This run uses the ASAP7 PDK with modified .lib files. The gates' delay, capacitance and power values were changed, so the results differ from those of the original ASAP7. The other PDK files (.lef, .gds, wire RC) are unchanged.

===== config.mk =====
export PLATFORM = asap7
export DESIGN_NAME = bht_gshare_flat
export DESIGN_NICKNAME = d
export VERILOG_FILES = /design/src/rtl/bht_gshare_if.sv /design/src/rtl/bht_gshare.sv /design/src/flat_wrapper.sv
export SDC_FILE = /design/constraint.sdc
export NUM_CORES = 2
export LEC_CHECK = 0
export CORE_ASPECT_RATIO = 1.4
export CORE_MARGIN = 1
export CORE_UTILIZATION = 59
export CORNER = TC
export CTS_CLUSTER_DIAMETER = 20
export DETAILED_ROUTE_END_ITERATION = 16
export DONT_BUFFER_PORTS = 1
export GPL_ROUTABILITY_DRIVEN = 0
export PLACE_DENSITY = 0.77
export SLEW_MARGIN = 20
export SYNTH_ARGS = -nofsm -noshare
export SYNTH_HDL_FRONTEND = slang
export SYNTH_SLANG_ARGS = --single-unit
export TC_NLDM_LIB_FILES = /design/modified/asap7sc7p5t_AO_RVT_TT_nldm_211120.lib /design/modified/asap7sc7p5t_INVBUF_RVT_TT_nldm_220122.lib /design/modified/asap7sc7p5t_OA_RVT_TT_nldm_211120.lib /design/modified/asap7sc7p5t_SIMPLE_RVT_TT_nldm_211120.lib /design/modified/asap7sc7p5t_SEQ_RVT_TT_nldm_220123.lib

===== constraint.sdc =====
# times in ps, capacitances in fF
create_clock -name clk -period 3670 [get_ports clk]
set_input_delay 367 -clock clk [delete_from_list [all_inputs] [get_ports clk]]
set_output_delay 367 -clock clk [all_outputs]
set_load 2 [all_outputs]

===== src/rtl/bht_gshare_if.sv =====
// -----------------------------------------------------------------------------
// bht_gshare_if
// Bundles the lookup, update and statistics signals of the branch predictor.
//
//   Lookup (IF stage):  lk_valid, lk_pc
//                       pred_hit, pred_taken, pred_target, pred_ghr
//   Update (EX stage):  upd_valid, upd_pc, upd_ghr, upd_taken,
//                       upd_target, upd_mispredict
//   Statistics:         stat_updates, stat_mispredicts
//
// master : the pipeline side (drives lookups and resolutions)
// slave  : the predictor side
// -----------------------------------------------------------------------------
interface bht_gshare_if #(
  parameter int ADDR_W = 32,
  parameter int GHR_W  = 4
);
  logic              lk_valid;
  logic [ADDR_W-1:0] lk_pc;
  logic              pred_hit;
  logic              pred_taken;
  logic [ADDR_W-1:0] pred_target;
  logic [GHR_W-1:0]  pred_ghr;

  logic              upd_valid;
  logic [ADDR_W-1:0] upd_pc;
  logic [GHR_W-1:0]  upd_ghr;
  logic              upd_taken;
  logic [ADDR_W-1:0] upd_target;
  logic              upd_mispredict;

  logic [31:0]       stat_updates;
  logic [31:0]       stat_mispredicts;

  modport master (
    output lk_valid, lk_pc,
    output upd_valid, upd_pc, upd_ghr, upd_taken, upd_target, upd_mispredict,
    input  pred_hit, pred_taken, pred_target, pred_ghr,
    input  stat_updates, stat_mispredicts
  );

  modport slave (
    input  lk_valid, lk_pc,
    input  upd_valid, upd_pc, upd_ghr, upd_taken, upd_target, upd_mispredict,
    output pred_hit, pred_taken, pred_target, pred_ghr,
    output stat_updates, stat_mispredicts
  );
endinterface


===== src/rtl/bht_gshare.sv =====
// -----------------------------------------------------------------------------
// bht_gshare
// Tagged branch target buffer with saturating direction counters and an
// optional gshare index. A speculative global history register (GHR) is
// shifted on every predicted hit and repaired from the snapshot carried with
// a mispredicted branch.
//
// Ports:
//   clk  - clock, all state changes on the rising edge
//   rst  - asynchronous active-high reset
//   bus  - bht_gshare_if.slave: IF-stage lookup, EX-stage update, statistics
//
// Optional feature macro: BHT_GSHARE_STATS_EN
//   defined   -> stat_updates / stat_mispredicts count update / mispredict edges
//   undefined -> both statistics outputs are constant 0 (no counter flops)
//
// Requires CTR_W >= 2 and 2 <= GHR_W <= IDX_W.
// -----------------------------------------------------------------------------
module bht_gshare #(
  parameter int ADDR_W = 32,
  parameter int IDX_W  = 4,
  parameter int TAG_W  = 8,
  parameter int CTR_W  = 2,
  parameter int GHR_W  = 4,
  parameter int GSHARE = 1
) (
  input logic       clk,
  input logic       rst,
  bht_gshare_if.slave bus
);

  localparam int DEPTH = 1 << IDX_W;

  localparam logic [CTR_W-1:0] CTR_MAX = {CTR_W{1'b1}};
  localparam logic [CTR_W-1:0] CTR_WNT = {1'b0, {(CTR_W-1){1'b1}}};
  localparam logic [CTR_W-1:0] CTR_WT  = {1'b1, {(CTR_W-1){1'b0}}};

  // Table state. Every entry is cleared on reset, so the arrays are flops.
  logic              valid_q [DEPTH];
  logic [TAG_W-1:0]  tag_q   [DEPTH];
  logic [CTR_W-1:0]  ctr_q   [DEPTH];
  logic [ADDR_W-1:0] tgt_q   [DEPTH];

  logic [GHR_W-1:0]  ghr_q;
  logic [GHR_W-1:0]  ghr_d;

  // Word-aligned PC index, optionally folded with history.
  function automatic logic [IDX_W-1:0] make_idx(input logic [ADDR_W-1:0] pc,
                                                input logic [GHR_W-1:0]  ghr);
    logic [IDX_W-1:0] pidx;
    pidx = pc[IDX_W+1:2];
    if (GSHARE != 0) return pidx ^ IDX_W'(ghr);
    else             return pidx;
  endfunction

  // ---------------------------------------------------------------------------
  // Lookup: purely combinational on the current (pre-edge) table contents,
  // which gives read-before-write against a same-cycle update.
  // ---------------------------------------------------------------------------
  logic [IDX_W-1:0] lk_idx;
  logic [TAG_W-1:0] lk_tag;
  logic             lk_hit;
  logic             lk_taken;

  assign lk_idx   = make_idx(bus.lk_pc, ghr_q);
  assign lk_tag   = bus.lk_pc[IDX_W+TAG_W+1:IDX_W+2];
  assign lk_hit   = bus.lk_valid & valid_q[lk_idx] & (tag_q[lk_idx] == lk_tag);
  assign lk_taken = lk_hit & ctr_q[lk_idx][CTR_W-1];

  assign bus.pred_hit    = lk_hit;
  assign bus.pred_taken  = lk_taken;
  assign bus.pred_target = lk_hit ? tgt_q[lk_idx] : '0;
  assign bus.pred_ghr    = ghr_q;

  // ---------------------------------------------------------------------------
  // Update decode: indexed with the history the branch was predicted under.
  // ---------------------------------------------------------------------------
  logic [IDX_W-1:0] upd_idx;
  logic [TAG_W-1:0] upd_tag;
  logic             upd_hit;
  logic [CTR_W-1:0] upd_ctr_cur;
  logic [CTR_W-1:0] upd_ctr_next;

  assign upd_idx     = make_idx(bus.upd_pc, bus.upd_ghr);
  assign upd_tag     = bus.upd_pc[IDX_W+TAG_W+1:IDX_W+2];
  assign upd_hit     = bus.upd_valid & valid_q[upd_idx] & (tag_q[upd_idx] == upd_tag);
  assign upd_ctr_cur = ctr_q[upd_idx];

  // Saturating step; never wraps at either end.
  always_comb begin
    upd_ctr_next = upd_ctr_cur;
    if (bus.upd_taken) begin
      if (upd_ctr_cur != CTR_MAX) upd_ctr_next = upd_ctr_cur + CTR_W'(1);
    end else begin
      if (upd_ctr_cur != '0)      upd_ctr_next = upd_ctr_cur - CTR_W'(1);
    end
  end

  // GHR: a mispredict repair rebuilds history from the branch's snapshot plus
  // its real outcome, and overrides any speculative shift on the same edge.
  always_comb begin
    ghr_d = ghr_q;
    if (bus.upd_valid & bus.upd_mispredict)
      ghr_d = {bus.upd_ghr[GHR_W-2:0], bus.upd_taken};
    else if (lk_hit)
      ghr_d = {ghr_q[GHR_W-2:0], lk_taken};
  end

  always_ff @(posedge clk or posedge rst) begin
    if (rst) begin
      ghr_q <= '0;
      for (int i = 0; i < DEPTH; i++) begin
        valid_q[i] <= 1'b0;
        tag_q[i]   <= '0;
        ctr_q[i]   <= CTR_WNT;
        tgt_q[i]   <= '0;
      end
    end else begin
      ghr_q <= ghr_d;
      if (upd_hit) begin
        ctr_q[upd_idx] <= upd_ctr_next;
        if (bus.upd_taken) tgt_q[upd_idx] <= bus.upd_target;
      end else if (bus.upd_valid & bus.upd_taken) begin
        // Allocate on a taken miss; the previous occupant is simply replaced.
        valid_q[upd_idx] <= 1'b1;
        tag_q[upd_idx]   <= upd_tag;
        tgt_q[upd_idx]   <= bus.upd_target;
        ctr_q[upd_idx]   <= CTR_WT;
      end
    end
  end

  // ---------------------------------------------------------------------------
  // Statistics
  // ---------------------------------------------------------------------------
`ifdef BHT_GSHARE_STATS_EN
  logic [31:0] stat_upd_q;
  logic [31:0] stat_mis_q;

  always_ff @(posedge clk or posedge rst) begin
    if (rst) begin
      stat_upd_q <= '0;
      stat_mis_q <= '0;
    end else if (bus.upd_valid) begin
      stat_upd_q <= stat_upd_q + 32'd1;
      if (bus.upd_mispredict) stat_mis_q <= stat_mis_q + 32'd1;
    end
  end

  assign bus.stat_updates     = stat_upd_q;
  assign bus.stat_mispredicts = stat_mis_q;
`else
  assign bus.stat_updates     = 32'd0;
  assign bus.stat_mispredicts = 32'd0;
`endif

  // PC bits outside the index/tag fields carry no information for the table.
  logic unused_pc_bits;
  assign unused_pc_bits = ^{bus.lk_pc[1:0],  bus.lk_pc[ADDR_W-1:IDX_W+TAG_W+2],
                            bus.upd_pc[1:0], bus.upd_pc[ADDR_W-1:IDX_W+TAG_W+2]};

endmodule

===== src/flat_wrapper.sv =====
// flat-port wrapper written by rule: the top's interface ports become plain ports
module bht_gshare_flat 
#(
  parameter int ADDR_W = 32,
  parameter int IDX_W  = 4,
  parameter int TAG_W  = 8,
  parameter int CTR_W  = 2,
  parameter int GHR_W  = 4,
  parameter int GSHARE = 1
)
  (clk, rst, bus_lk_valid, bus_lk_pc, bus_upd_valid, bus_upd_pc, bus_upd_ghr, bus_upd_taken, bus_upd_target, bus_upd_mispredict, bus_pred_hit, bus_pred_taken, bus_pred_target, bus_pred_ghr, bus_stat_updates, bus_stat_mispredicts);
  bht_gshare_if #(.ADDR_W(ADDR_W), .GHR_W(GHR_W)) bus_i ();
  input logic clk;
  input logic rst;
  input wire logic [$bits(bus_i.lk_valid)-1:0] bus_lk_valid;
  input wire logic [$bits(bus_i.lk_pc)-1:0] bus_lk_pc;
  input wire logic [$bits(bus_i.upd_valid)-1:0] bus_upd_valid;
  input wire logic [$bits(bus_i.upd_pc)-1:0] bus_upd_pc;
  input wire logic [$bits(bus_i.upd_ghr)-1:0] bus_upd_ghr;
  input wire logic [$bits(bus_i.upd_taken)-1:0] bus_upd_taken;
  input wire logic [$bits(bus_i.upd_target)-1:0] bus_upd_target;
  input wire logic [$bits(bus_i.upd_mispredict)-1:0] bus_upd_mispredict;
  output wire logic [$bits(bus_i.pred_hit)-1:0] bus_pred_hit;
  output wire logic [$bits(bus_i.pred_taken)-1:0] bus_pred_taken;
  output wire logic [$bits(bus_i.pred_target)-1:0] bus_pred_target;
  output wire logic [$bits(bus_i.pred_ghr)-1:0] bus_pred_ghr;
  output wire logic [$bits(bus_i.stat_updates)-1:0] bus_stat_updates;
  output wire logic [$bits(bus_i.stat_mispredicts)-1:0] bus_stat_mispredicts;
  assign bus_i.lk_valid = bus_lk_valid;
  assign bus_i.lk_pc = bus_lk_pc;
  assign bus_i.upd_valid = bus_upd_valid;
  assign bus_i.upd_pc = bus_upd_pc;
  assign bus_i.upd_ghr = bus_upd_ghr;
  assign bus_i.upd_taken = bus_upd_taken;
  assign bus_i.upd_target = bus_upd_target;
  assign bus_i.upd_mispredict = bus_upd_mispredict;
  assign bus_pred_hit = bus_i.pred_hit;
  assign bus_pred_taken = bus_i.pred_taken;
  assign bus_pred_target = bus_i.pred_target;
  assign bus_pred_ghr = bus_i.pred_ghr;
  assign bus_stat_updates = bus_i.stat_updates;
  assign bus_stat_mispredicts = bus_i.stat_mispredicts;
  bht_gshare #(.ADDR_W(ADDR_W), .IDX_W(IDX_W), .TAG_W(TAG_W), .CTR_W(CTR_W), .GHR_W(GHR_W), .GSHARE(GSHARE)) u_core (.clk(clk), .rst(rst), .bus(bus_i));
endmodule

===== asap7_excerpts/config.mk =====
# Excerpt of asap7/config.mk
# A value set with ?= is a default, which the design's own settings replace.
export DONT_USE_CELLS          = *x1p*_ASAP7* *xp*_ASAP7*
export DONT_USE_CELLS          += SDF* ICG*
export IO_PLACER_H             ?= M4
export IO_PLACER_V             ?= M5
export MIN_ROUTING_LAYER       ?= M2
export MIN_CLK_ROUTING_LAYER   ?= M4
export MAX_ROUTING_LAYER       ?= M7

===== asap7_excerpts/tech.lef =====
# Excerpt of asap7/lef/asap7_tech_1x_201209.lef
LAYER M1
  TYPE ROUTING ;
  DIRECTION VERTICAL ;
  PITCH 0.036 ;
  WIDTH 0.018 ;
END M1
LAYER M2
  TYPE ROUTING ;
  DIRECTION HORIZONTAL ;
  WIDTH 0.018 ;
  PITCH 0.045 0.036 ;
END M2
LAYER M3
  TYPE ROUTING ;
  DIRECTION VERTICAL ;
  PITCH 0.036 ;
  WIDTH 0.018 ;
END M3
LAYER M4
  TYPE ROUTING ;
  DIRECTION HORIZONTAL ;
  PITCH 0.048 ;
  WIDTH 0.024 ;
END M4
LAYER M5
  TYPE ROUTING ;
  DIRECTION VERTICAL ;
  PITCH 0.048 ;
  WIDTH 0.024 ;
END M5
LAYER M6
  TYPE ROUTING ;
  DIRECTION HORIZONTAL ;
  PITCH 0.064 ;
  WIDTH 0.032 ;
END M6
LAYER M7
  TYPE ROUTING ;
  DIRECTION VERTICAL ;
  PITCH 0.064 ;
  WIDTH 0.032 ;
  TYPE ROUTING ;
  DIRECTION VERTICAL ;
END M7
# Excerpt of asap7/lef/asap7sc7p5t_28_R_1x_220121a.lef
SITE asap7sc7p5t
  CLASS CORE ;
  SIZE 0.054 BY 0.270 ;
END asap7sc7p5t

===== asap7_excerpts/setRC.tcl =====
# Excerpt of asap7/setRC.tcl
# kohm/um and fF/um, for estimates until the routed wires are extracted.
set_layer_rc -layer M2 -resistance 4.62311E-02 -capacitance 1.84542E-01
set_layer_rc -layer M3 -resistance 3.63251E-02 -capacitance 1.53955E-01
set_layer_rc -layer M4 -resistance 2.03083E-02 -capacitance 1.89434E-01
set_layer_rc -layer M5 -resistance 1.93005E-02 -capacitance 1.71593E-01
set_layer_rc -layer M6 -resistance 1.18619E-02 -capacitance 1.76146E-01
set_layer_rc -layer M7 -resistance 1.25311E-02 -capacitance 1.47030E-01
set_wire_rc -signal -resistance 3.23151E-02 -capacitance 1.73323E-01
set_wire_rc -clock -resistance 5.13971E-02 -capacitance 1.44549E-01

===== asap7_excerpts/modified/cells.lib =====
/* modified .lib (not the original values) */
/* Excerpt of the modified library that the flow read. Cells: for some kinds of gate, the type with
   the most total area after synthesis. Some cells of the worst setup path after synthesis are
   included. Delay tables are given for some arcs of that path, cut to the rows and columns near its
   slews and loads. Of an arc's conditions, only those that set its delay on the path are kept. The
   other tables are samples, cut to their first index points. Units and nominal conditions, the same
   in each file, are given once. Everything else is left out. */
/* /design/modified/asap7sc7p5t_AO_RVT_TT_nldm_211120.lib (modified) */
library (asap7sc7p5t_AO_RVT_TT_nldm_211120) {
  delay_model : table_lookup;
  capacitive_load_unit (1,ff);
  leakage_power_unit : "1pW";
  time_unit : "1ps";
  voltage_unit : "1V";
  nom_voltage : 0.7;
  lu_table_template (delay_template_7x7_x1) {
    variable_1 : input_net_transition;
    variable_2 : total_output_net_capacitance;
  }
  cell (AO21x1_ASAP7_75t_R) {
    area : 0.08748;
    leakage_power () {
      value : 219.613;
    }
    pin (Y) {
      direction : output;
      function : "(A1 * A2) + (B)";
      timing () {
        related_pin : "A1";
        timing_sense : positive_unate;
        timing_type : combinational;
        cell_rise (delay_template_7x7_x1) {
          index_1 ("5, 10");
          index_2 ("0.72, 1.44");
          values ( \
            "15.6505, 18.7223", \
            "16.6904, 19.7607" \
          );
        }
      }
    }
    pin (A1) {
      direction : input;
      capacitance : 0.511543;
      rise_capacitance : 0.511543;
      fall_capacitance : 0.503681;
    }
    pin (A2) {
      direction : input;
      capacitance : 0.524418;
      rise_capacitance : 0.524418;
      fall_capacitance : 0.524041;
    }
    pin (B) {
      direction : input;
      capacitance : 0.525078;
      rise_capacitance : 0.519349;
      fall_capacitance : 0.525078;
    }
  }
}
/* /design/modified/asap7sc7p5t_INVBUF_RVT_TT_nldm_220122.lib (modified) */
library (asap7sc7p5t_INVBUF_RVT_TT_nldm_211120) {
  lu_table_template (delay_template_7x7_x1) {
    variable_1 : input_net_transition;
    variable_2 : total_output_net_capacitance;
  }
  cell (BUFx2_ASAP7_75t_R) {
    area : 0.0729;
    leakage_power () {
      value : 249.66;
    }
    pin (Y) {
      direction : output;
      function : "A";
    }
    pin (A) {
      direction : input;
      capacitance : 0.614421;
      rise_capacitance : 0.614421;
      fall_capacitance : 0.614364;
    }
  }
  cell (BUFx3_ASAP7_75t_R) {
    area : 0.08748;
    pin (Y) {
      direction : output;
      function : "A";
      timing () {
        related_pin : "A";
        timing_sense : positive_unate;
        timing_type : combinational;
        cell_rise (delay_template_7x7_x1) {
          index_1 ("10, 20, 40");
          index_2 ("2.88, 5.76, 11.52, 23.04");
          values ( \
            "13.0671, 15.8936, 21.1764, 31.4686", \
            "15.2563, 18.0639, 23.29, 33.586", \
            "18.8062, 21.6608, 26.9528, 37.2377" \
          );
        }
      }
    }
    pin (A) {
      direction : input;
      capacitance : 0.724028;
      rise_capacitance : 0.724028;
      fall_capacitance : 0.724001;
    }
  }
  cell (INVx1_ASAP7_75t_R) {
    area : 0.04374;
    leakage_power () {
      value : 75.715;
    }
    pin (Y) {
      direction : output;
      function : "!A";
      timing () {
        related_pin : "A";
        timing_sense : negative_unate;
        timing_type : combinational;
        cell_rise (delay_template_7x7_x1) {
          index_1 ("5, 10");
          index_2 ("0.72, 1.44");
          values ( \
            "6.14736, 8.75871", \
            "7.74243, 10.3382" \
          );
        }
      }
    }
    pin (A) {
      direction : input;
      capacitance : 0.706718;
      rise_capacitance : 0.706718;
      fall_capacitance : 0.706398;
    }
  }
}
/* /design/modified/asap7sc7p5t_OA_RVT_TT_nldm_211120.lib (modified) */
library (asap7sc7p5t_OA_RVT_TT_nldm_211120) {
  lu_table_template (delay_template_7x7_x1) {
    variable_1 : input_net_transition;
    variable_2 : total_output_net_capacitance;
  }
  power_lut_template (power_template_7x7_x1) {
    variable_1 : input_transition_time;
    variable_2 : total_output_net_capacitance;
  }
  cell (OA211x2_ASAP7_75t_R) {
    area : 0.11664;
    pin (Y) {
      direction : output;
      function : "(A1 * B * C) + (A2 * B * C)";
      timing () {
        related_pin : "C";
        timing_sense : positive_unate;
        timing_type : combinational;
        when : "(A1 * A2 * B)";
        cell_fall (delay_template_7x7_x1) {
          index_1 ("5, 10");
          index_2 ("1.44, 2.88, 5.76");
          values ( \
            "27.7544, 30.7955, 35.6368", \
            "28.9859, 32.0448, 36.8749" \
          );
        }
      }
    }
    pin (A1) {
      direction : input;
      capacitance : 0.605234;
      rise_capacitance : 0.599073;
      fall_capacitance : 0.605234;
    }
    pin (A2) {
      direction : input;
      capacitance : 0.640966;
      rise_capacitance : 0.640647;
      fall_capacitance : 0.640966;
    }
    pin (B) {
      direction : input;
      capacitance : 0.488327;
      rise_capacitance : 0.488327;
      fall_capacitance : 0.480561;
    }
    pin (C) {
      direction : input;
      capacitance : 0.501523;
      rise_capacitance : 0.501523;
      fall_capacitance : 0.490861;
    }
  }
  cell (OA21x2_ASAP7_75t_R) {
    area : 0.10206;
    leakage_power () {
      value : 232.947;
    }
    pin (Y) {
      direction : output;
      function : "(A1 * B) + (A2 * B)";
      internal_power () {
        related_pin : "B";
        when : "(!A1 * A2)";
        rise_power (power_template_7x7_x1) {
          index_1 ("5, 10");
          index_2 ("1.44, 2.88");
          values ( \
            "0.132157, 0.138543", \
            "0.129339, 0.135533" \
          );
        }
      }
    }
    pin (A1) {
      direction : input;
      capacitance : 0.687808;
      rise_capacitance : 0.67846;
      fall_capacitance : 0.687808;
    }
    pin (A2) {
      direction : input;
      capacitance : 0.725265;
      rise_capacitance : 0.724066;
      fall_capacitance : 0.725265;
    }
    pin (B) {
      direction : input;
      capacitance : 0.710091;
      rise_capacitance : 0.710091;
      fall_capacitance : 0.700738;
    }
  }
}
/* /design/modified/asap7sc7p5t_SIMPLE_RVT_TT_nldm_211120.lib (modified) */
library (asap7sc7p5t_SIMPLE_RVT_TT_nldm_211120) {
  lu_table_template (delay_template_7x7_x1) {
    variable_1 : input_net_transition;
    variable_2 : total_output_net_capacitance;
  }
  power_lut_template (power_template_7x7_x1) {
    variable_1 : input_transition_time;
    variable_2 : total_output_net_capacitance;
  }
  cell (AND2x2_ASAP7_75t_R) {
    area : 0.08748;
    leakage_power () {
      value : 218.688;
    }
    pin (Y) {
      direction : output;
      function : "(A * B)";
      timing () {
        related_pin : "A";
        timing_sense : positive_unate;
        timing_type : combinational;
        cell_fall (delay_template_7x7_x1) {
          index_1 ("10, 20");
          index_2 ("1.44, 2.88, 5.76");
          values ( \
            "13.2523, 15.2218, 18.4191", \
            "15.506, 17.4042, 20.6232" \
          );
        }
      }
    }
    pin (A) {
      direction : input;
      capacitance : 0.531659;
      rise_capacitance : 0.531659;
      fall_capacitance : 0.517113;
    }
    pin (B) {
      direction : input;
      capacitance : 0.578954;
      rise_capacitance : 0.578627;
      fall_capacitance : 0.578954;
    }
  }
  cell (MAJx2_ASAP7_75t_R) {
    area : 0.13122;
    leakage_power () {
      value : 416.879;
    }
    pin (Y) {
      direction : output;
      function : "(A * B) + (A * C) + (B * C)";
      timing () {
        related_pin : "A";
        timing_sense : positive_unate;
        timing_type : combinational;
        cell_rise (delay_template_7x7_x1) {
          index_1 ("5, 10, 20");
          index_2 ("1.44, 2.88");
          values ( \
            "20.062, 23.6219", \
            "21.4276, 24.9805", \
            "24.4222, 27.9612" \
          );
        }
      }
    }
    pin (A) {
      direction : input;
      capacitance : 0.567737;
      rise_capacitance : 0.567391;
      fall_capacitance : 0.567737;
    }
    pin (B) {
      direction : input;
      capacitance : 1.07132;
      rise_capacitance : 1.06283;
      fall_capacitance : 1.07132;
    }
    pin (C) {
      direction : input;
      capacitance : 0.91106;
      rise_capacitance : 0.91106;
      fall_capacitance : 0.910269;
    }
  }
  cell (NAND2x1_ASAP7_75t_R) {
    area : 0.08748;
    leakage_power () {
      value : 148.714;
    }
    pin (Y) {
      direction : output;
      function : "(!A) + (!B)";
      timing () {
        related_pin : "B";
        timing_sense : negative_unate;
        timing_type : combinational;
        cell_fall (delay_template_7x7_x1) {
          index_1 ("5, 10, 20");
          index_2 ("0.72, 1.44");
          values ( \
            "4.56561, 6.06184", \
            "5.70061, 7.19215", \
            "7.15106, 9.17616" \
          );
        }
      }
      internal_power () {
        related_pin : "B";
        rise_power (power_template_7x7_x1) {
          index_1 ("5, 10, 20");
          index_2 ("0.72, 1.44");
          values ( \
            "0.137665, 0.143142", \
            "0.13225, 0.13654", \
            "0.126892, 0.130156" \
          );
        }
      }
    }
    pin (A) {
      direction : input;
      capacitance : 1.24763;
      rise_capacitance : 1.24763;
      fall_capacitance : 1.202;
    }
    pin (B) {
      direction : input;
      capacitance : 1.24782;
      rise_capacitance : 1.24594;
      fall_capacitance : 1.24782;
    }
  }
  cell (NOR2x1_ASAP7_75t_R) {
    area : 0.08748;
    leakage_power () {
      value : 116.529;
    }
    pin (Y) {
      direction : output;
      function : "(!A * !B)";
    }
    pin (A) {
      direction : input;
      capacitance : 1.22166;
      rise_capacitance : 1.17577;
      fall_capacitance : 1.22166;
    }
    pin (B) {
      direction : input;
      capacitance : 1.24096;
      rise_capacitance : 1.24096;
      fall_capacitance : 1.23795;
    }
  }
  cell (NOR2x2_ASAP7_75t_R) {
    area : 0.1458;
    pin (Y) {
      direction : output;
      function : "(!A * !B)";
      timing () {
        related_pin : "B";
        timing_sense : negative_unate;
        timing_type : combinational;
        cell_rise (delay_template_7x7_x1) {
          index_1 ("20, 40");
          index_2 ("2.88, 5.76, 11.52");
          values ( \
            "16.8105, 22.8771, 34.8153", \
            "21.5205, 29.3465, 41.6194" \
          );
        }
      }
    }
    pin (A) {
      direction : input;
      capacitance : 2.35556;
      rise_capacitance : 2.27242;
      fall_capacitance : 2.35556;
    }
    pin (B) {
      direction : input;
      capacitance : 2.50201;
      rise_capacitance : 2.50201;
      fall_capacitance : 2.49309;
    }
  }
  cell (OR3x1_ASAP7_75t_R) {
    area : 0.08748;
    leakage_power () {
      value : 196.585;
    }
    pin (Y) {
      direction : output;
      function : "(A) + (B) + (C)";
      timing () {
        related_pin : "B";
        timing_sense : positive_unate;
        timing_type : combinational;
        cell_fall (delay_template_7x7_x1) {
          index_1 ("5, 10");
          index_2 ("5.76, 11.52, 23.04");
          values ( \
            "31.1797, 43.786, 68.5126", \
            "31.9354, 44.5539, 69.2762" \
          );
        }
      }
    }
    pin (A) {
      direction : input;
      capacitance : 0.603339;
      rise_capacitance : 0.603339;
      fall_capacitance : 0.6012;
    }
    pin (B) {
      direction : input;
      capacitance : 0.564123;
      rise_capacitance : 0.552578;
      fall_capacitance : 0.564123;
    }
    pin (C) {
      direction : input;
      capacitance : 0.564415;
      rise_capacitance : 0.551792;
      fall_capacitance : 0.564415;
    }
  }
  cell (TIEHIx1_ASAP7_75t_R) {
    area : 0.04374;
    leakage_power () {
      value : 1.19249;
    }
    pin (H) {
      direction : output;
      function : "1";
    }
  }
  cell (XOR2x2_ASAP7_75t_R) {
    area : 0.16038;
    leakage_power () {
      value : 390.051;
    }
    pin (Y) {
      direction : output;
      function : "(A * !B) + (!A * B)";
      timing () {
        related_pin : "B";
        timing_sense : positive_unate;
        timing_type : combinational;
        when : "!A";
        cell_fall (delay_template_7x7_x1) {
          index_1 ("5, 10, 20");
          index_2 ("1.44, 2.88");
          values ( \
            "17.3688, 19.7613", \
            "18.2497, 20.6365", \
            "19.9985, 22.3874" \
          );
        }
      }
    }
    pin (A) {
      direction : input;
      capacitance : 0.911629;
      rise_capacitance : 0.830756;
      fall_capacitance : 0.911629;
    }
    pin (B) {
      direction : input;
      capacitance : 0.962311;
      rise_capacitance : 0.962311;
      fall_capacitance : 0.954694;
    }
  }
}
/* /design/modified/asap7sc7p5t_SEQ_RVT_TT_nldm_220123.lib (modified) */
library (asap7sc7p5t_SEQ_RVT_TT_nldm_220123) {
  lu_table_template (delay_template_7x7) {
    variable_1 : input_net_transition;
    variable_2 : total_output_net_capacitance;
  }
  power_lut_template (passive_power_template_7x1) {
    variable_1 : input_transition_time;
  }
  cell (DFFASRHQNx1_ASAP7_75t_R) {
    area : 0.37908;
    leakage_power () {
      value : 579.996;
    }
    pin (QN) {
      direction : output;
      function : "IQN";
      timing () {
        related_pin : "CLK";
        timing_sense : non_unate;
        timing_type : rising_edge;
        cell_rise (delay_template_7x7) {
          index_1 ("5, 10, 20");
          index_2 ("0.72, 1.44");
          values ( \
            "36.4131, 40.0955", \
            "37.6376, 41.3189", \
            "40.0199, 43.7135" \
          );
        }
      }
    }
    pin (CLK) {
      direction : input;
      capacitance : 0.573995;
      rise_capacitance : 0.573995;
      fall_capacitance : 0.571759;
      internal_power () {
        when : "(!D * !RESETN * !SETN * !QN)";
        rise_power (passive_power_template_7x1) {
          index_1 ("5, 10, 20");
          values ( \
            "0.218951, 0.216569, 0.212567" \
          );
        }
      }
    }
    pin (D) {
      direction : input;
      capacitance : 0.696482;
      rise_capacitance : 0.696482;
      fall_capacitance : 0.692856;
    }
    pin (RESETN) {
      direction : input;
      capacitance : 0.91734;
      rise_capacitance : 0.91734;
      fall_capacitance : 0.914282;
    }
    pin (SETN) {
      direction : input;
      capacitance : 1.33852;
      rise_capacitance : 1.33578;
      fall_capacitance : 1.33852;
    }
    ff (IQN,IQNN) {
      clear : "!SETN";
      clocked_on : "CLK";
      next_state : "!D";
      preset : "!RESETN";
    }
  }
}

(results with the modified .lib)
; Word-level counts from Yosys, hierarchy flattened
; Cells that the tools add are included.
[totals]
ff_bits = 692
elab_cells = 139
input_bits = 106
output_inout_bits = 102
[op_classes]
reduce_logical = 6
eq_ne = 4
mux = 43
n_lt_le_gt_ge = 3
bitwise_logic = 16
add_sub_neg = 2
[ops]
columns = op, n
row1 = $mux 512, 3
row2 = $bwmux 512, 1
row3 = $mux 32, 6
row4 = $bmux 32 s4, 1
row5 = $bwmux 128, 1
row6 = $demux 32 s4, 1
row7 = $bmux 8 s4, 2
row8 = $mux 8, 5
row9 = $bwmux 32, 1
row10 = $demux 8 s4, 1
row11 = $or 16x16->16, 2
row12 = $and 16x16->16, 1
row13 = $bmux 2 s4, 2
row14 = $eq 8x8->1, 2
row15 = $mux 2, 8
row16 = $not 16->16, 1
row17 = $ge 5x5->1 const B, 2
row18 = $not 4->5, 2
row19 = $bmux 1 s4, 2
row20 = $demux 2 s4, 1
row21 = $mux 4, 2
row22 = $xor 4x4->4, 2
row23 = $and 1x1->1, 7
row24 = $reduce_bool 2->1, 3
row25 = 9 further kinds, 15

; Longest topological paths before layout
[logic_depth]
word_depth = 10
mapped_depth = 14
mapped_depth_nobuf = 9

; Least setup slack after synthesis
; OpenSTA, ideal clock, no wires.
[synth_timing]
path_kind = in2out
start = in bus_lk_pc[3]
end = out bus_pred_target[10]
slack_ps = 2681.8
arrival_ps = 621.2
n_path_buf = 3
cell_stages = 12
path_cell_list = XOR2x2 > BUFx3 > BUFx4f > NAND2x1 > OA211x2 > OA33x2 > AND2x2 > XOR2x2 > OR3x1 > NOR2x2 > BUFx3 > OA21x2
[synth_via]
elab_chain_len = 8
elab_cells_between_ends = 15
cone_classes = 1 x eq/ne / 10 x mux / 4 x bitwise
[synth_rtl]
columns = item, line
row1 = "start, declared", flat_wrapper.sv:16  ; input wire logic [$bits(bus_i.lk_pc)-1:0] bus_lk_pc;
row2 = $xor 4x4->4 (*), bht_gshare.sv:52  ; if (GSHARE != 0) return pidx ^ IDX_W'(ghr);
row3 = $not 4->5 (implied by the code) (*), "bht_gshare.sv:67, bht_gshare.sv:72"
row4 = $bmux 8 s4 / $bmux 1 s4 (equally long branches), bht_gshare.sv:67  ; assign lk_hit = bus.lk_valid & valid_q[lk_idx] & (tag_q[lk_idx] == lk_tag);
row5 = $mux 8 (implied by the code) / $mux 1 (equally long branches) (2 in series), bht_gshare.sv:67
row6 = $eq 8x8->1 / $and 1x1->1 (equally long branches), bht_gshare.sv:67
row7 = $and 1x1->1, bht_gshare.sv:67
row8 = $mux 32 (*), bht_gshare.sv:72  ; assign bus.pred_target = lk_hit ? tgt_q[lk_idx] : '0;
row9 = "end, declared", flat_wrapper.sv:25  ; output wire logic [$bits(bus_i.pred_target)-1:0] bus_pred_target;
; Mark *: on every way between the ends. The rest lies on a longest branch, timed or not. The select of a mux whose other input is x is not followed.

; Worst setup path after layout
[layout_timing]
start = in bus_lk_pc[3]
end = out bus_pred_target[26]
[layout_via]
elab_chain_len = 8
elab_cells_between_ends = 15
cone_classes = 1 x eq/ne / 10 x mux / 4 x bitwise
[layout_rtl]
columns = item, line
row1 = $xor 4x4->4 (*), bht_gshare.sv:52
row2 = $not 4->5 (implied by the code) (*), bht_gshare.sv:67
row3 = $bmux 8 s4 / $bmux 1 s4 (equally long branches), bht_gshare.sv:67
row4 = $mux 8 (implied by the code) / $mux 1 (equally long branches) (2 in series), bht_gshare.sv:67
row5 = $eq 8x8->1 / $and 1x1->1 (equally long branches), bht_gshare.sv:67
row6 = $and 1x1->1 (*), bht_gshare.sv:67
row7 = named net bus_pred_hit, flat_wrapper.sv:23  ; output wire logic [$bits(bus_i.pred_hit)-1:0] bus_pred_hit;
row8 = $mux 32 (*), bht_gshare.sv:72
; Mark *: on every way through the listed nets, which the timed path passes. The rest lies on a longest branch. The select of a mux whose other input is x is not followed.

; The excerpt's cells in the synthesized netlist
[synth_cells_by_type]
columns = cell, n, area_um2
row1 = DFFASRHQNx1, 692, 262.323
row2 = NAND2x1, 762, 66.660
row3 = OA21x2, 582, 59.399
row4 = OA211x2, 358, 41.757
row5 = BUFx2, 404, 29.452
row6 = AO21x1, 255, 22.307
row7 = INVx1, 271, 11.854
row8 = NOR2x1, 128, 11.197
row9 = OR3x1, 116, 10.148
row10 = AND2x2, 67, 5.861
row11 = BUFx3, 34, 2.974
row12 = XOR2x2, 17, 2.726
row13 = MAJx2, 2, 0.262
row14 = NOR2x2, 1, 0.146
row15 = TIEHIx1, 1, 0.044
row16 = types not in the excerpt (24), 524, 67.155
row17 = total, 4214, 594.266

; Cell delays on the worst setup path before layout
; OpenSTA, ideal clock, no wires.
[synth_path_start]
path_kind = in2out
port_arrival_ps = 367.0
[synth_path_arcs]
columns = cell, pins, edges, input_slew_ps, fanout, output_load_fF, arc_delay_ps
row1 = XOR2x2, B -> Y, fall -> rise, 0.0, 6, 5.13, 26.2
row2 = BUFx3, A -> Y, rise -> rise, 18.8, 10, 7.07, 19.0
row3 = BUFx4f, A -> Y, rise -> rise, 16.6, 10, 9.48, 18.4
row4 = NAND2x1, B -> Y, rise -> fall, 16.6, 1, 0.49, 6.1
row5 = OA211x2, C -> Y, fall -> fall, 6.8, 1, 0.67, 26.6
row6 = OA33x2, A3 -> Y, fall -> fall, 9.7, 1, 0.52, 28.5
row7 = AND2x2, A -> Y, fall -> fall, 10.2, 1, 0.95, 12.6
row8 = XOR2x2, B -> Y, fall -> fall, 5.2, 2, 2.12, 18.5
row9 = OR3x1, B -> Y, fall -> fall, 9.4, 6, 5.78, 31.9
row10 = NOR2x2, B -> Y, fall -> rise, 29.4, 7, 5.44, 25.2
row11 = BUFx3, A -> Y, rise -> rise, 33.5, 10, 7.10, 21.7
row12 = OA21x2, B -> Y, rise -> rise, 16.9, 1, 2.00, 19.5
[synth_capture]
arrival_ps = 621.2
required_time_ps = 3303.0
slack_ps = 2681.8

(results with the modified .lib)
==> results.py <==
metrics = {
    "floorplanning": {
        "die_width_um": 28.8,
        "floorplan.die.height_um": 39.6,
        "io_pins": 208,
        "rows": 138,
        "die_ar_um2": 1140,
        "coreArea_um2": 998,
        "initial_core_utilization_pct": 59.5,
    },
    "layout": {
        "syn2layout_area_growth_pct": 4.64,
        "antenna_cells_inserted": 0,
        "footprint_of_the_multi_input_gates_um2": 282,
        "seq_area_um2": 262,
        "finish.net_count": 4701,
        "fillerInstances": 5260,
        "post_route_cells_drive_above_1_share_pct": 27.7,
        "final_cell_count_no_fill": 4963,
    },
    "run": {
        "timing.max_cap.violations": 0,
    },
    "setup_path": {
        "crit_required_ps": 3303,
        "worstSetupEndpointType": "output port",
        "cp_data_arrival_time_ps": 911,
        "critical_path_peak_fanout": 69,
        "critical_path_startpoint_category": "input port",
        "critPathKind": "input port to output port",
    },
    "global_route": {
        "grt_first_pass_wirelength_um": 21500,
        "grt_start_max_net_pins": 218,
        "gr-total-overflow": 0,
        "grtUsagem4_pct": 2.84,
        "gr-usage-all-layers_pct": 14.9,
        "grt_pass1_vias": 36287,
        "grtUsagem2_pct": 33.3,
        "gr-usage-m3_pct": 33.3,
        "globalRoute.busiestLayer": "M2",
    },
    "clock_network": {
        "postCtsResizedCells": 0,
        "clkLatencyLatePin_ps": 69,
        "clock_tree.htree_level_count": 2,
        "maximum_root_to_sink_buffer_count": 3,
        "clkSlewWorstSetupHoldPaths_ps": 16,
        "cts_setup_buffers": 0,
        "cts-buffers-inserted": 36,
        "cts_tree": "done",
        "cts_sinks": 692,
        "count_of_hold_fix_buffers_inserted_at_cts": 0,
        "cts-root-buf": "BUFx8_ASAP7_75t_R",
    },
    "sta": {
        "report.final.hold_viol_count": 0,
        "clock_skew_ps": 10.7,
        "min_period_ps": 1278,
        "slew_viol_final": 85,
        "final.period_utilization_pct": 34.8,
        "setup_viol": 0,
        "setup_total_negative_slack_ps": 0,
        "finalHoldWorstSlack_ps": 40.0,
        "unrepaired_setup_endpoints_after_global_routing": "no",
        "timing.slew.headroom_pct": -28.7,
        "max_slew.worst_pin.slew_ps": 412,
        "max_freq_ghz": 0.782,
    },
    "outcome": {
        "outcome": "finished, violations left",
        "violated_checks": "max-slew violations",
    },
    "placed_design": {
        "buffer_ports.inserted": 0,
        "dpl.cell_count": 4896,
        "place_hpwl_um": 8270,
    },
    "detailed_routing": {
        "m3WireLength_um": 7670,
        "wl_m2_um": 4330,
        "detail_route.wirelength_um": 14500,
        "detail_route.wl_per_cell_um": 2.92,
        "firstDrtPassIters": 4,
        "vias": 41800,
        "ant_nets": 0,
        "drtIter0Drc": 1062,
        "detail_route.drc_violations": 0,
        "m4_wirelength_um": 2010,
        "viasPerCell": 8.42,
    },
    "yosys": {
        "synth-warning-count": 1,
        "synth_seq_area_share_pct": 44.1,
        "ys_ff_latch": 692,
        "avgSynthCellArea_um2": 0.141,
        "syn-instance-count": 4214,
        "synth_cell_types": 39,
        "async_flop_share_pct": 100,
        "dominantRegCellSynth": "DFFASRHQNx1_ASAP7_75t_R",
        "syn_area_um2": 594,
    },
    "power": {
        "internal_power_uw": 488,
        "pwr-share-seq_pct": 37.0,
        "net-switching-power_uw": 370,
        "netSwitchingFraction_pct": 43.1,
        "total_power_uw": 858,
        "powerDensity_nw_per_um2": 1380,
        "leakage_uw": 0.717,
        "worst_supply_voltage_drop_on_vdd_uv": 1480,
        "share_clk_of_total_power_pct": 17.5,
        "power_frac_comb_pct": 45.5,
    },
    "hold_path": {
        "worst_min_path_class": "flip-flop to flip-flop",
    },
}
routing by layer:
metal	vias to the layer above	part of all wire (%)
M7	-	0
M6	0	0
M5	2	3.5
M4	285	14
M3	3501	53
M2	23659	30
M1	14353	-
metrics by stage:
| stage | util, % | cell area, µm² | setup WS (ps) |
|---|---|---|---|
| 4_1_cts | 62.0 | 619 | 2398 |
| 6_report | 62.3 | 622 | 2392 |
| 5_1_grt | 62.3 | 622 | 2383 |
| 2_1_floorplan | - | 627 | 577 |
| 3_3_place_gp | 60.7 | 605 | 2398 |
| 3_5_place_dp | 60.7 | 605 | 2397 |
area by class of cell:
class / instances / share of cell area, %
tie cells: 756 / 5.32
multi-input cells: 2781 / 45.4
flip-flops and latches: 692 / 42.2
clock inverters: 11 / 0.188
well taps: 346 / 1.62
clock buffers: 49 / 1.97
repair buffers: 57 / 1.41
inverters: 271 / 1.91
registers in the layout, indices dropped and copies added (netlist names):
| register | cells |
|---|---|
| u_core.tgt_q | 512 |
| u_core.tag_q | 128 |
| u_core.ctr_q | 32 |
| u_core.valid_q | 16 |
| u_core.bus.pred_ghr | 4 |
synth_stat cells, types with 2 or more instances:
| library cell | count | area [µm²] |
|---|---|---|
| AND5x1_ASAP7_75t_R | 17 | 1.98 |
| AND3x1_ASAP7_75t_R | 30 | 2.62 |
| BUFx12f_ASAP7_75t_R | 10 | 2.62 |
| AND4x1_ASAP7_75t_R | 5 | 0.510 |
| OR4x1_ASAP7_75t_R | 20 | 2.04 |
| OR3x1_ASAP7_75t_R | 116 | 10.1 |
| DFFASRHQNx1_ASAP7_75t_R | 692 | 262 |
| BUFx4f_ASAP7_75t_R | 7 | 0.816 |
| AO21x1_ASAP7_75t_R | 255 | 22.3 |
| XNOR2x2_ASAP7_75t_R | 10 | 1.60 |
| AOI22x1_ASAP7_75t_R | 135 | 19.7 |
| XOR2x2_ASAP7_75t_R | 17 | 2.73 |
| OA33x2_ASAP7_75t_R | 12 | 1.75 |
| BUFx6f_ASAP7_75t_R | 13 | 1.90 |
| AOI21x1_ASAP7_75t_R | 26 | 3.03 |
| NAND3x1_ASAP7_75t_R | 3 | 0.481 |
| AO22x1_ASAP7_75t_R | 7 | 0.919 |
| AO33x2_ASAP7_75t_R | 3 | 0.437 |
| OR2x2_ASAP7_75t_R | 77 | 6.74 |
| INVx1_ASAP7_75t_R | 271 | 11.9 |
| MAJx2_ASAP7_75t_R | 2 | 0.262 |
| OAI22x1_ASAP7_75t_R | 3 | 0.437 |
| BUFx3_ASAP7_75t_R | 34 | 2.97 |
| OA22x2_ASAP7_75t_R | 15 | 2.19 |
| OA21x2_ASAP7_75t_R | 582 | 59.4 |
| OA211x2_ASAP7_75t_R | 358 | 41.8 |
| OAI21x1_ASAP7_75t_R | 74 | 8.63 |
| NOR3x1_ASAP7_75t_R | 5 | 0.802 |
| NOR2x1_ASAP7_75t_R | 128 | 11.2 |
| AND2x2_ASAP7_75t_R | 67 | 5.86 |
| AO31x2_ASAP7_75t_R | 16 | 3.73 |
| NAND2x1_ASAP7_75t_R | 762 | 66.7 |
| OR5x1_ASAP7_75t_R | 17 | 1.98 |
| BUFx2_ASAP7_75t_R | 404 | 29.5 |
| AO32x1_ASAP7_75t_R | 17 | 1.98 |
path summary, 6_finish.rpt:
path / startpoint / to / slack [ps] / cells past startpoint
max in group asynchronous: rst / u_core.ctr_q[20]$_DFFE_PP1P_ / 3104 / 4
hold reg to reg: u_core.valid_q[5]$_DFFE_PP0P_ / u_core.valid_q[5]$_DFFE_PP0P_ / 40 / 1
min in group asynchronous: rst / u_core.tag_q[0]$_DFFE_PP0P_ / 309 / 1
setup reg to reg: u_core.bus.pred_ghr[1]$_DFFE_PP0P_ / u_core.bus.pred_ghr[2]$_DFFE_PP0P_ / 3178 / 10
setup / recovery: bus_lk_pc[3] / bus_pred_target[26] / 2392 / 10
hold / removal: u_core.valid_q[5]$_DFFE_PP0P_ / u_core.valid_q[5]$_DFFE_PP0P_ / 40 / 1
cell usage in the layout, fill, tap and decap left out, types with 32 or more instances in the layout:
cell type,synthesis,routed
TIELOx1_ASAP7_75t_R,1,64
NAND2x1_ASAP7_75t_R,762,762
OAI21x1_ASAP7_75t_R,74,74
OR3x1_ASAP7_75t_R,116,116
OA21x2_ASAP7_75t_R,582,582
BUFx16f_ASAP7_75t_R,0,32
AND2x2_ASAP7_75t_R,67,67
OR2x2_ASAP7_75t_R,77,77
DFFASRHQNx1_ASAP7_75t_R,692,692
TIEHIx1_ASAP7_75t_R,1,692
OA211x2_ASAP7_75t_R,358,358
INVx1_ASAP7_75t_R,271,270
AO21x1_ASAP7_75t_R,255,255
NOR2x1_ASAP7_75t_R,128,128
AOI22x1_ASAP7_75t_R,135,135
critical path, stage by stage:
cell and delay [ps]:
XOR2x2_ASAP7_75t_R 88, BUFx3_ASAP7_75t_R 79, NAND2x1_ASAP7_75t_R 12, OA211x2_ASAP7_75t_R 30, OA33x2_ASAP7_75t_R 29, NAND2x1_ASAP7_75t_R 13
XNOR2x2_ASAP7_75t_R 24, OR4x1_ASAP7_75t_R 51, NOR2x2_ASAP7_75t_R 111, OA21x2_ASAP7_75t_R 45
power groups by stage:
| stage | Clock (µW) | Combinational (µW) | Sequential, µW |
|---|---|---|---|
| 2_1_floorplan | 0 | 356 | 325 |
| 3_3_place_gp | 0 | 379 | 320 |
| 3_5_place_dp | 0 | 382 | 321 |
| 4_1_cts | 151 | 384 | 318 |
| 5_1_grt | 156 | 406 | 322 |
| 6_report | 150 | 390 | 318 |
cell families after synthesis:
| group | count (synthesis) | share of synthesized area (%) |
|---|---|---|
| DFF | 692 | 44.1 |
| other | 2 | 0.0147 |
| adders and majority gates | 2 | 0.0442 |
| AOI/OAI and AO/OA | 1504 | 28.0 |
| and+or+nand+nor | 1248 | 18.7 |
| buffers and inverters | 739 | 8.35 |
| xor gates and xnor gates | 27 | 0.729 |
(Power assumes the default switching activity.)
